`config.mk`:
```
export PLATFORM = asap7
export DESIGN_NAME = f_fetch_queue
export DESIGN_NICKNAME = d
export VERILOG_FILES = /design/src/rtl/f_fetch_queue.sv
export SDC_FILE = /design/constraint.sdc
export NUM_CORES = 1
export LEC_CHECK = 0
export BUFFER_PORTS_ARGS = -buffer_cell BUFx4_ASAP7_75t_R
export CORE_MARGIN = 2
export CORE_UTILIZATION = 50
export CORNER = TC
export DETAILED_ROUTE_END_ITERATION = 8
export GPL_ROUTABILITY_DRIVEN = 0
export GPL_TIMING_DRIVEN = 1
export PLACE_DENSITY = 0.79
export SYNTH_ARGS = -nofsm -noshare
export SYNTH_HDL_FRONTEND = slang
export SYNTH_SLANG_ARGS = --single-unit
```
`constraint.sdc`:
```
# times in ps, capacitances in fF
create_clock -name clk -period 245 [get_ports clk]
set_input_delay 24.5 -clock clk [delete_from_list [all_inputs] [get_ports clk]]
set_output_delay 24.5 -clock clk [all_outputs]
set_load 10 [all_outputs]
```
`src/rtl/f_fetch_queue.sv`:
```
// Instruction prefetch queue between fetch and decode.
// Holds {pc, instr} pairs and hands the oldest one to decode, in program order.
// Applies backpressure to fetch when full. A redirect flush empties the queue.
module f_fetch_queue #(
  parameter int unsigned DEPTH    = 4,
  parameter logic [31:0] RESET_PC = 32'h0000_3000
) (
  input  logic                       clk,
  input  logic                       reset,
  input  logic                       in_valid,
  input  logic [31:0]                in_pc,
  input  logic [31:0]                in_instr,
  output logic                       in_ready,
  output logic                       out_valid,
  output logic [31:0]                out_pc,
  output logic [31:0]                out_instr,
  input  logic                       out_ready,
  input  logic                       flush,
  output logic [$clog2(DEPTH):0]     count
);

  localparam int unsigned AW = $clog2(DEPTH);
  localparam int unsigned CW = AW + 1;
  localparam int unsigned EW = 64;

  logic [EW-1:0] r_mem [DEPTH];
  logic [AW-1:0] r_wr_ptr;
  logic [AW-1:0] r_rd_ptr;
  logic [CW-1:0] r_count;

  logic          w_full;
  logic          w_empty;
  logic          w_push;
  logic          w_pop;
  logic [EW-1:0] w_head;

  // Status and handshakes derive only from registered occupancy
  always_comb begin
    w_full  = (r_count == CW'(DEPTH));
    w_empty = (r_count == '0);
    w_push  = in_valid && !w_full;
    w_pop   = out_ready && !w_empty;
  end

  // Entry storage; contents are left stale on flush/reset since pointers define validity
  always_ff @(posedge clk) begin
    if (w_push && !flush) begin
      r_mem[r_wr_ptr] <= {in_pc, in_instr};
    end
  end

  // Pointers and occupancy; flush overrides any concurrent push or pop
  always_ff @(posedge clk or posedge reset) begin
    if (reset) begin
      r_wr_ptr <= '0;
      r_rd_ptr <= '0;
      r_count  <= '0;
    end else if (flush) begin
      r_wr_ptr <= '0;
      r_rd_ptr <= '0;
      r_count  <= '0;
    end else begin
      if (w_push) begin
        r_wr_ptr <= r_wr_ptr + AW'(1);
      end
      if (w_pop) begin
        r_rd_ptr <= r_rd_ptr + AW'(1);
      end
      if (w_push && !w_pop) begin
        r_count <= r_count + CW'(1);
      end else if (w_pop && !w_push) begin
        r_count <= r_count - CW'(1);
      end
    end
  end

  // Head read, substituting reset PC and a nop while empty
  always_comb begin
    w_head    = r_mem[r_rd_ptr];
    in_ready  = !w_full;
    out_valid = !w_empty;
    count     = r_count;
    if (w_empty) begin
      out_pc    = RESET_PC;
      out_instr = 32'h0000_0000;
    end else begin
      out_pc    = w_head[63:32];
      out_instr = w_head[31:0];
    end
  end

endmodule

```
* Yosys cells after proc, flatten, opt, wreduce, memory -nomap -nowiden *
Memory sizes are Yosys's and may differ from the RTL's.
Cells that the tools add are included.

storage, ports and cells
  register bits after elaboration = 7
  bits in writable memories = 256
  bits of input ports = 69
  output and inout port bits = 69
  logic and storage cells = 34
  memories = 1

memory list
  memory  words  bits a word  rd ports  clocked after memory_dff  wr ports  line  source
  r_mem   4      64           1         0                         1         26    logic [EW-1:0] r_mem [DEPTH];

cells by class
  add/sub/neg operators = 4
  equal/unequal tests = 1
  multiplexer cells = 11
  reductions and logical operators = 14

operator list
  cell                                               count
  two-way mux 32 bit                                 2
  two-way mux 3 bit                                  3
  two-way mux 2 bit                                  4
  logical AND 1 bit                                  5
  zero test 1 bit                                    5
  adder 2 x 1 -> 2 bit (second input constant)       2
  nonzero test 2 bit                                 2
  adder 3 x 1 -> 3 bit (second input constant)       1
  equality test 3 bit (second input constant)        1
  zero test 3 bit                                    1
  nonzero test 3 bit                                 1
  subtractor 3 x 1 -> 3 bit (second input constant)  1
  two-way mux 1 bit                                  2

* Depth between registers and ports, before layout *
Gate-level depths: netlist of the first run.

  depth in word-level cells = 8
  depth in mapped cells = 7
  gate-level depth less buffers = 5

* Worst setup path after synthesis of the first run *
No wires, ideal clock.

  path type = reg-to-reg
  start = reg r_count[1] (netlist: count[1])
  end = mem r_mem[0][0]
  library setup time = 17.7 ps
  arrival time = 257.7 ps
  data required time = 227.3 ps
  setup slack = -30.5 ps
  cell stages (with the launch flop) = 7
  path buffers = 2
  clock period less this slack = 275.5 ps
  path through = DFFASRHQNx1 INVx3 OA31x2 BUFx12f BUFx12f AND3x1 AO21x2

between the ends
  cells in the longest elaborated chain, start to end = 6

ends and longest elaborated chain
  item                                     line  source
  start: declaration                       29    logic [CW-1:0] r_count;
  start signal: assignment                 70    r_count <= r_count + CW'(1);
  start signal: assignment                 72    r_count <= r_count - CW'(1);
  equality test 3 bit                      39    w_full = (r_count == CW'(DEPTH));
  zero test 1 bit                          41    w_push = in_valid && !w_full;
  logical AND 1 bit                        41
  logical AND 1 bit                        47    if (w_push && !flush) begin
  two-way mux 1 bit                        47
  two-way mux 1 bit (implied by the code)  48    r_mem[r_wr_ptr] <= {in_pc, in_instr};
  end: declaration                         26

Every way passes these cells.

* Final worst setup path of the first run *
  start = reg r_rd_ptr[1]
  end = out out_pc[12]

between the ends
  cells in the longest elaborated chain, start to end = 2

ends and longest elaborated chain
  item                      line  source
  start: declaration        28    logic [AW-1:0] r_rd_ptr;
  start signal: assignment  67    r_rd_ptr <= r_rd_ptr + AW'(1);
  memory (4 x 64 bit)       --
  two-way mux 32 bit        83    if (w_empty) begin
  end: declaration          15    output logic [31:0] out_pc,

Every way passes these cells.

==> results.md, run 1 <==
* Crit Path Max Fanout at 65
* Maxcap violations at 0
* Post-Route WL at 5179 um
* Total CTS buffers at 34
* Fmax at 2.440 GHz
* IO Port Bufs at 137
* Dpl hpwl at 2756 um
* Worst EP arrival at 385 ps
* Critical Path End Type: output pin
* Syn. warnings at 1
* GRT overflow at 0
* Worst Hold Class: in2reg
* CTS H-tree depth at 2
* Initial Util at 0.5121
* Core area at roughly 360 sq um
* Vias per cell at 7.533
* Area Growth Syn to Fin at 34.98%
* Failing checks: setup timing
* DR DRC count at 0
* Library cells used by synthesis at 29
* Final hold vios at 0
* Clk buf depth at 3
* Mapped cell area at about 190 sq um
* Global-route wire length before repair at 6877 um
* Most frequent cells in the layout: 256 x DFFHQNx1, 215 x BUFx2, 196 x INVx1
* Number of DRC markers in iteration 0 at 341
* Worst-path clk slew at 16 ps
* Startpoint types: flop
* Routed vias at 15.50k
* IO Count at 138
* Max_slew headroom at 0.5071
* Post-Synthesis Cells at 1466
* Die Area at about 540 sq um
* Root buffer cell: BUFx4
* Die X-Extent at 23.29 um
* M2 wire length at 1795 um
* Layout Cell Area excl Fill at 251.1 sq um
* GRT Util Overall at 0.09613
* Max VDD drop at 0.005430 V
* Post-Syn Area per Cell at between 0.1 and 0.15 sq um
* Slew Viols, Final at 0
* Post-route worst setup slack at -164.8 ps
* Largest net degree at the start of global routing at 66
* DP Area at 201.3 sq um
* Final setup fails at 329
* TritonCTS clock tree: done
* Chip height at 23.29 um
* Setup TNS Final at -17569 ps
* Leak pwr at 269.9 nW
* Unrepaired setup endpoints after global routing: true
* Top_reg_cell synth: DFFHQNx1
* #FFs+latches synth at 263
* Critical path class: reg2out
* Final min period at 409.8 ps
* Worst EP required at 221 ps
* Worst-Margin Slew at 157.7 ps
* Drt pass-1 iters at 4
* Pwr/cell area at 18780 nW/um^2
* # rows at 70
* Drt wl/cell at approximately 2.5 um
* Commonest non-fill, non-tap cell in the layout: DFFHQNx1
* Final Skew at 6.981 ps
* Post-synthesis sequential area ratio at 0.4155
* Vias in the first global route at approximately 13k
* Diodes inserted at 0
* Part of the cycle the worst path needs at 1.673
* Nets at 1966
* ANT nets after route at 0
* Async S/R FF share, synth at 0.02662
* Clock Latency Late Sink at around 95 ps
* M4 wire len at roughly 740 um
* Routed wl M3 at roughly 2500 um
* Status: complete, but fails checks
* CTS Sinks at 263
* Share of cells above drive strength 1 at 0.5368
synth_stat cells, types with 2 or more instances:
cell	instances	area (sq um)
AND3x1	71	6.211
AO21x1	24	2.100
AO21x2	106	10.82
AOI21x1	66	7.698
BUFx12f	12	3.149
BUFx2	87	6.342
BUFx3	21	1.837
BUFx6f	11	1.604
DFFASRHQNx1	7	2.654
DFFHQNx1	256	74.65
INVx1	199	8.704
INVx3	2	0.1458
NAND2x1	130	11.37
NOR2x2	2	0.2916
OA211x2	128	14.93
OA21x2	194	19.80
OR3x1	137	11.98
XNOR2x2	2	0.3208
critical path: stages (launching register included):
cell and delay (ps):
DFFASRHQNx1 68, BUFx10 37, OA211x2 78, OR3x2 38, BUFx6f 24
metal layers:
layer	up-vias	part of all wire	track usage
M7	-	0	0
M6	0	0	0
M5	0	0.027	0.01784
M4	141	0.14	0.02686
M3	1237	0.48	0.2011
M2	8315	0.35	0.2189
M1	5802	-	-
metrics by stage:
step / cells / worst slack, ps / util / hold WS (ps) / total power [mW]
floorplan: 1472 / -28.24 / - / 18.08 / 3.283
global placement: 1690 / -28.13 / 0.5541 / 50.60 / 3.470
detailed placement: 1690 / -28.94 / 0.5541 / 50.58 / 3.488
CTS: 1956 / -132.9 / 0.6259 / 0.1674 / 4.567
global route: 2057 / -175.7 / 0.6912 / 0.9960 / 4.840
finish: 2057 / -164.8 / 0.6912 / 7.592 / 4.716
layout make-up:
cell class	instances	area (sq um)
Tap cell	140	4.082
Fill cell	1647	112.2
Tie cell	7	0.3062
Clock inverter	3	0.2479
Sequential cell	263	77.30
Clock buffer	53	7.509
Timing Repair inverter	1	0.1021
Timing Repair Buffer	516	64.72
Inverter	203	9.215
Multi-Input combinational cell	871	87.66
power breakdown:
group          internal (mW)  switching [mW]
combinational          0.851           0.687
clock                  0.566           0.468
sequential              1.92           0.223
state kept, by name, indices dropped and copies added, names as in the netlist:
name      flops
r_mem       256
count         3
r_rd_ptr      2
r_wr_ptr      2
worst paths after layout:
check                             startpoint            to  slack [ps]  cells past startpoint
min in group asynchronous              reset   r_rd_ptr[0]          10                      6
worst max register to register      count[2]  r_mem[3][35]         -46                     10
max in group asynchronous              reset      count[2]         215                      6
worst min-delay path                in_valid      count[1]           8                      4
worst max-delay path             r_rd_ptr[1]    out_pc[12]        -165                      4
worst min register to register  r_mem[0][25]  r_mem[0][25]          65                      2
cells by family (layout without fill, tap and decap cells):
| group | Yosys count | in the layout | share of synthesized area |
|---|---|---|---|
| compound gates | 521 | 522 | 0.3007 |
| simple gates | 345 | 347 | 0.1639 |
| xor+xnor | 2 | 2 | 0.001724 |
| other cells | 1 | 7 | 0.0002351 |
| buf+inv | 334 | 776 | 0.1180 |
| flops | 263 | 263 | 0.4155 |
what timing repair did:
item,in CTS,in global routing
hold buffers,200,1
resized for setup,69,310
pin swaps,38,126
setup buffers,8,43
endpoints found under the hold margin,270,1
endpoints found under the setup margin,278,329
gates cloned,2,59
Note: power is estimated with default switching activity, not from simulation.
==> inputs of run 2 (changes only) <==
--- a/config.mk
+++ b/config.mk
@@ -5,6 +5,7 @@
 export SDC_FILE = /design/constraint.sdc
 export NUM_CORES = 1
 export LEC_CHECK = 0
+export ABC_CLOCK_PERIOD_IN_PS = 245
 export BUFFER_PORTS_ARGS = -buffer_cell BUFx4_ASAP7_75t_R
 export CORE_MARGIN = 2
 export CORE_UTILIZATION = 50
==> constraint.sdc (replaced) <==
# times in ps, capacitances in fF
create_clock -name clk -period 245 [get_ports clk]
set_input_delay 36.75 -clock clk [delete_from_list [all_inputs] [get_ports clk]]
set_output_delay 36.75 -clock clk [all_outputs]
set_load 10 [all_outputs]
==> results.md, run 2 (synthesized netlist as in run 1, its figures left out) <==
* Failing checks: setup timing
* GRT overflow at 0 (unchanged)
* Critical path class: reg2out
* Register share of total power at 0.453 (-0.002)
* Chip height at 23.29 um (unchanged)
* Commonest non-fill, non-tap cell in the layout: DFFHQNx1
* M3 usage at 0.2310 (+0.02995)
* Area Growth Syn to Fin at 36.04%
* Cell total after placement at 1700 (+0.59%)
* Maxcap violations at 0 (unchanged)
* IO Count at 138 (unchanged)
* Critical Path End Type: output pin
* DR DRC count at 0 (unchanged)
* Startpoint types: flop
* Drt pass-1 iters at 4 (unchanged)
* Switching share of power at 0.2930 (+0.0008719)
* Total CTS buffers at 31 (-8.8%)
* Vias per cell at 7.571 (+0.51%)
* Worst Hold Class: in2reg
* Slew Viols, Final at 0 (unchanged)
* Worst-Margin Slew at 116.4 ps (-41.34 ps)
* Max reg flops at 256 (unchanged)
* DP Area at 202.2 sq um (+0.43%)
* Die X-Extent at 23.29 um (unchanged)
* Post-route worst setup slack at -146.5 ps (+18.34 ps)
* Global-route wire length before repair at 7770 um (+13%)
* IO Port Bufs at 137 (unchanged)
* Clock Latency Late Sink at 103 ps (+8 ps)
* Post-Layout Cell Count at 2072 (+0.73%)
* Setup TNS Final at -24018 ps (-6449 ps)
* Share of cells above drive strength 1 at 0.5435 (+0.006702)
* Worst path most repeated cell: BUFx6f
* GRT busiest layer: M2
* Initial Util at 0.5121 (unchanged)
* Worst-path clk slew at 17 ps (about the same)
* Part of the cycle the worst path needs at 1.598 (-0.07484)
* M2 Use GR at 0.2542 (+0.03527)
* Most flops, register: r_mem
* Clk buf depth at 3 (unchanged)
* Slowest cell on crit path: DFFASRHQNx1
* Comb pwr share at 0.329 (+0.003)
* Register Area at 77.30 sq um (unchanged)
* Final min period at 391.5 ps (-18.34 ps)
* Switch Pwr at 1.391 mW (+0.98%)
* CP top delay family: buffers and inverters
* Worst EP required at 208 ps (-12 ps)
* Fmax at 2.554 GHz (+4.7%)
* Global Route M4 Usage at 0.03124 (+0.004381)
* Routed vias at 15.69k (+1.2%)
* CTS H-tree depth at 1 (-1)
* CTS Sinks at 263 (unchanged)
* Largest net degree at the start of global routing at 38 (-42%)
* Bufs and invs on worst path at 4 (+2)
* Vias in the first global route at 14.14k (+5.5%)
* Clock Power Share at 0.218 (about the same)
* Number of DRC markers in iteration 0 at 299 (-12%)
* Root buffer cell: BUFx4
* Crit path largest cell delay at 67 ps (-11 ps)
* Diodes inserted at 0 (unchanged)
* Critical Path, Cell by Cell: BUFx6f, INVx8, BUFx12f, NAND2x2, OA211x2, OR3x2, BUFx6f
* Layout Cell Area excl Fill at 253.1 sq um (+0.78%)
* Area occupied by multi-input gates at 87.77 sq um (+0.13%)
* Pwr/cell area at 18760 nW/um^2 (-0.10%)
* Post-Route WL at 5356 um (+3.4%)
* Most frequent cells in the layout: 256 x DFFHQNx1, 210 x BUFx2, 196 x INVx1
* Status: complete, but fails checks
* Crit Path Max Fanout at 8 (-88%)
* Cell-internal power at 3.357 mW (+0.56%)
* TritonCTS clock tree: done
* Nets at 1978 (+0.61%)
* ANT nets after route at 0 (unchanged)
* Max VDD drop at 0.005156 V (-5.0%)
* Unrepaired setup endpoints after global routing: true
* Max_slew headroom at 0.6363 (+0.1292)
* Drt wl/cell at 2.585 um (+2.7%)
* Leak pwr at 273.2 nW (+1.2%)
* Die Area at 542.4 sq um (unchanged)
* # rows at 70 (unchanged)
* Dpl hpwl at 2818 um (+2.2%)
* Core area at 363.3 sq um (unchanged)
* # fillers at 1604 (-2.6%)
* Final Skew at 7.413 ps (+0.4315 ps)
* Final hold vios at 0 (unchanged)
* Final setup fails at 328 (-0.30%)
* Worst EP arrival at 355 ps (-31 ps)
* GRT Util Overall at 0.1114 (+0.01524)
## run 2: cell types whose count changed in the layout (fill, tap and decap cells not counted), sizes merged
| cell | before | now |
|---|---|---|
| BUF | 569 | 587 |
| NAND2 | 132 | 131 |
| AO31 | 2 | 1 |
| INV | 207 | 206 |
## run 2: per-stage QoR
stage | power [mW] | utilization | setup WS (ps) | hold slack (ps)
floorplan | 3.290 | - | -28.24 | 30.33
global placement | 3.474 | 0.5565 | -48.36 | 62.76
detailed placement | 3.492 | 0.5565 | -50.82 | 62.76
CTS | 4.677 | 0.6726 | -137.9 | 0.01220
global route | 4.866 | 0.6966 | -157.4 | 1.448
finish | 4.749 | 0.6966 | -146.5 | 7.791
## run 2: worst paths after layout
path                         startpoint      endpoint  slack [ps]  cells after the start
min                           out_ready      count[2]           8                      5
max in group asynchronous         reset      count[0]         210                      6
min in group asynchronous         reset      count[1]          14                      6
max reg2reg                    count[2]  r_mem[3][29]         -71                     11
max                         r_rd_ptr[0]    out_pc[13]        -146                      7
min reg2reg                r_mem[0][26]  r_mem[0][26]          64                      2
## run 2: per-layer routing
metal	wire length [um]	part of all wire	vias to the layer above
M6	0	0	0
M1	-	-	5825
M3	2622	0.49	1321
M2	1807	0.34	8400
M4	761	0.14	141
M5	165	0.031	0
M7	0	0	-
## run 2: final cells by class
cell class	count	area share
clock buffers	55	0.03076
repair buffers	532	0.2624
inverters	203	0.03641
well taps	140	0.01613
repair inverters	2	0.0005760
tie cells	7	0.001210
flip-flops and latches	263	0.3054
clock inverters	1	0.0002880
multi-input cells	869	0.3468
## run 2: power by group through the flow
stage,Sequential (mW),Combinational (mW),Clock (mW)
2_1_floorplan,2.16,1.13,0
3_3_place_gp,2.18,1.30,0
3_5_place_dp,2.18,1.31,0
4_1_cts,2.14,1.50,1.03
5_1_grt,2.17,1.62,1.08
6_report,2.15,1.56,1.04
## run 2: worst min-delay path, delay by kind of cell
kind                   cells  cell delay, ps
AO/OA/AOI/OAI              2              31
AND/OR/NAND/NOR            1              17
buffers and inverters      2              40
## run 2: repair_timing
action / CTS / global route
pin swaps: 78 / 161
setup endpoints to repair: 311 / 328
resized for setup: 299 / 102
gates cloned: 48 / 20
hold buffers: 175 / 25
setup buffers: 41 / 17
endpoints found under the hold margin: 270 / 52
==> inputs of run 3 (changes only) <==
--- a/config.mk
+++ b/config.mk
@@ -14,6 +14,7 @@
 export GPL_ROUTABILITY_DRIVEN = 0
 export GPL_TIMING_DRIVEN = 1
 export PLACE_DENSITY = 0.79
+export REMOVE_ABC_BUFFERS = 1
 export SYNTH_ARGS = -nofsm -noshare
 export SYNTH_HDL_FRONTEND = slang
 export SYNTH_SLANG_ARGS = --single-unit
==> results.md, run 3 (synthesized netlist as in run 1, its figures left out) <==
* Hold Path End: count[2]
* Number of DRC markers in iteration 0 at 334 (+12%)
* Critical Path End Type: output pin
* Die Area at 542.4 sq um (unchanged)
* Area Growth Syn to Fin at 36.85%
* Worst EP arrival at 362 ps (+7 ps)
* Worst Hold Class: in2reg
* Slew Viols, Final at 0 (unchanged)
* IO Count at 138 (unchanged)
* CTS Sinks at 263 (unchanged)
* Max VDD drop at 0.005531 V (+7.3%)
* Worst EP required at 208 ps (about the same)
* CTS H-tree depth at 1 (unchanged)
* Final Skew at 6.617 ps (-0.7952 ps)
* Vias per cell at 7.573 (about the same)
* Chip height at 23.29 um (unchanged)
* DR DRC count at 0 (unchanged)
* Switching share of power at 0.2934 (+0.0003236)
* Worst-Margin Slew at 101.7 ps (-14.67 ps)
* Post-layout util at 0.7008 (+0.004174)
* Startpoint types: flop
* Vias in the first global route at 14.09k (-0.38%)
* Worst r2r src: count[2]
* Commonest non-fill, non-tap cell in the layout: DFFHQNx1
* Worst-path clk slew at 17 ps (about the same)
* IO Port Bufs at 137 (unchanged)
* Largest net degree at the start of global routing at 65 (+71%)
* Post-route worst setup slack at -153.5 ps (-7.001 ps)
* Status: complete, but fails checks
* Hold wc startpoint: out_ready
* Diodes inserted at 0 (unchanged)
* Setup TNS Final at -18321 ps (+5697 ps)
* Cell count of the worst hold path at 5 (unchanged)
* Final hold vios at 0 (unchanged)
* Max reg flops at 256 (unchanged)
* Switch Pwr at 1.377 mW (-1.1%)
* GRT overflow at 0 (unchanged)
* Max_slew headroom at 0.6822 (+0.04585)
* Initial Util at 0.5121 (unchanged)
* Cell-internal power at 3.316 mW (-1.2%)
* Total CTS buffers at 31 (unchanged)
* Drt wl/cell at 2.590 um (+0.19%)
* Clk buf depth at 3 (unchanged)
* TritonCTS clock tree: done
* Register share of total power at 0.457 (+0.004)
* Global-route wire length before repair at 7822 um (+0.67%)
* Critical path class: reg2out
* Final setup fails at 329 (+0.30%)
* Share of cells above drive strength 1 at 0.5399 (-0.003541)
* # rows at 70 (unchanged)
* Post-Route WL at 5356 um (unchanged)
* Core area at 363.3 sq um (unchanged)
* Worst R2R End: r_mem[0][60]
* Clock Latency Late Sink at 103 ps (about the same)
* Most flops, register: r_mem
* Pwr/cell area at 18430 nW/um^2 (-1.8%)
* Reg2Reg Setup Slack at -50 ps (+21 ps)
* Failing checks: setup timing
* Clock Power Share at 0.209 (-0.009)
* Post-place setup slack at -46.74 ps (+4.081 ps)
* Crit Path Max Fanout at 18 (+10)
* Total Power at 4.693 mW (-1.2%)
* Root buffer cell: BUFx4
* Leak pwr at 279.6 nW (+2.3%)
* Routed vias at 15.66k (-0.17%)
* Comb pwr share at 0.333 (+0.004)
* # fillers at 1556 (-3.0%)
* Part of the cycle the worst path needs at 1.626 (+0.02858)
* Fmax at 2.510 GHz (-1.8%)
* Unrepaired setup endpoints after global routing: true
* GRT Util Overall at 0.1121 (+0.0007056)
* Most frequent cells in the layout: 256 x DFFHQNx1, 211 x BUFx2, 196 x INVx1
* Drt pass-1 iters at 4 (unchanged)
* Dpl hpwl at 2900 um (+2.9%)
* Die X-Extent at 23.29 um (unchanged)
* Nets at 1978 (unchanged)
* ANT nets after route at 0 (unchanged)
* Worst Reg-to-Reg Cells at 8 (-3)
* Maxcap violations at 0 (unchanged)
* Final min period at 398.5 ps (+7.001 ps)
-- run 3: cell types whose count changed in the layout (fill, tap and decap cells not counted), moves of 2 or more --
cell / previous run / this run
BUFx12f: 61 / 75
BUFx16f: 6 / 8
BUFx3: 38 / 33
BUFx4f: 25 / 22
BUFx6f: 140 / 128
NAND2x1: 118 / 122
NAND2x2: 13 / 9
-- run 3: worst max-delay path by stage --
stage | from | end | slack, ps | depth (start not counted)
floorplan | r_rd_ptr[0] | out_pc[12] | -1135 | 3
global placement | r_rd_ptr[0] | out_instr[1] | -46 | 6
detailed placement | r_rd_ptr[0] | out_instr[7] | -47 | 6
CTS | r_rd_ptr[0] | out_instr[28] | -144 | 7
global route | r_rd_ptr[0] | out_instr[14] | -165 | 7
finish | r_rd_ptr[0] | out_instr[14] | -153 | 7
-- run 3: layer usage --
metal  wire length [um]  track usage  vias up
M1                    -            -     5821
M2                 1839       0.2559     8471
M3                 2700       0.2402     1237
M4                  673      0.02499      132
M5                  142      0.01887        0
M6                    0            0        0
M7                    0            0        -
-- run 3: final cells by class --
class | count | area [sq um] | share of cell area
clock buffers | 51 | 7.144 | 0.02806
clock inverters | 1 | 0.07290 | 0.0002863
inverters | 203 | 9.113 | 0.03579
multi-input cells | 869 | 87.55 | 0.3439
flip-flops and latches | 263 | 77.30 | 0.3036
well taps | 140 | 4.082 | 0.01603
tie cells | 7 | 0.3062 | 0.001202
repair buffers | 534 | 69.05 | 0.2712
-- run 3: power groups by stage --
stage	Clock (mW)	Combinational [mW]	Sequential, mW
4_1_cts	0.978	1.52	2.14
5_1_grt	1.02	1.62	2.16
2_1_floorplan	0	1.08	2.17
6_report	0.983	1.56	2.15
3_5_place_dp	0	1.32	2.18
3_3_place_gp	0	1.30	2.18
-- run 3: critical path: stages, from the launching register on --
cell and delay, ps:
DFFASRHQNx1 62, BUFx3 25, BUFx6f 21, BUFx6f 34, NAND2x1 18, OA211x2 30
OA21x2 23, BUFx4f 26
-- run 3: metrics by stage --
step | area, sq um | std cells | hold WS [ps]
5_1_grt | 254.6 | 2068 | 2.314
3_3_place_gp | 203.7 | 1709 | 62.16
3_5_place_dp | 203.7 | 1709 | 62.86
2_1_floorplan | 173.4 | 1341 | 30.33
6_report | 254.6 | 2068 | 8.306
4_1_cts | 249.2 | 2041 | 0.004469
-- run 3: what timing repair did --
action	in CTS	in global routing
endpoints found under the hold margin	270	35
gates resized for setup	335	88
pin swaps	136	104
hold buffers	186	14
gates cloned	47	11
setup endpoints to repair	328	331
setup buffers	52	23
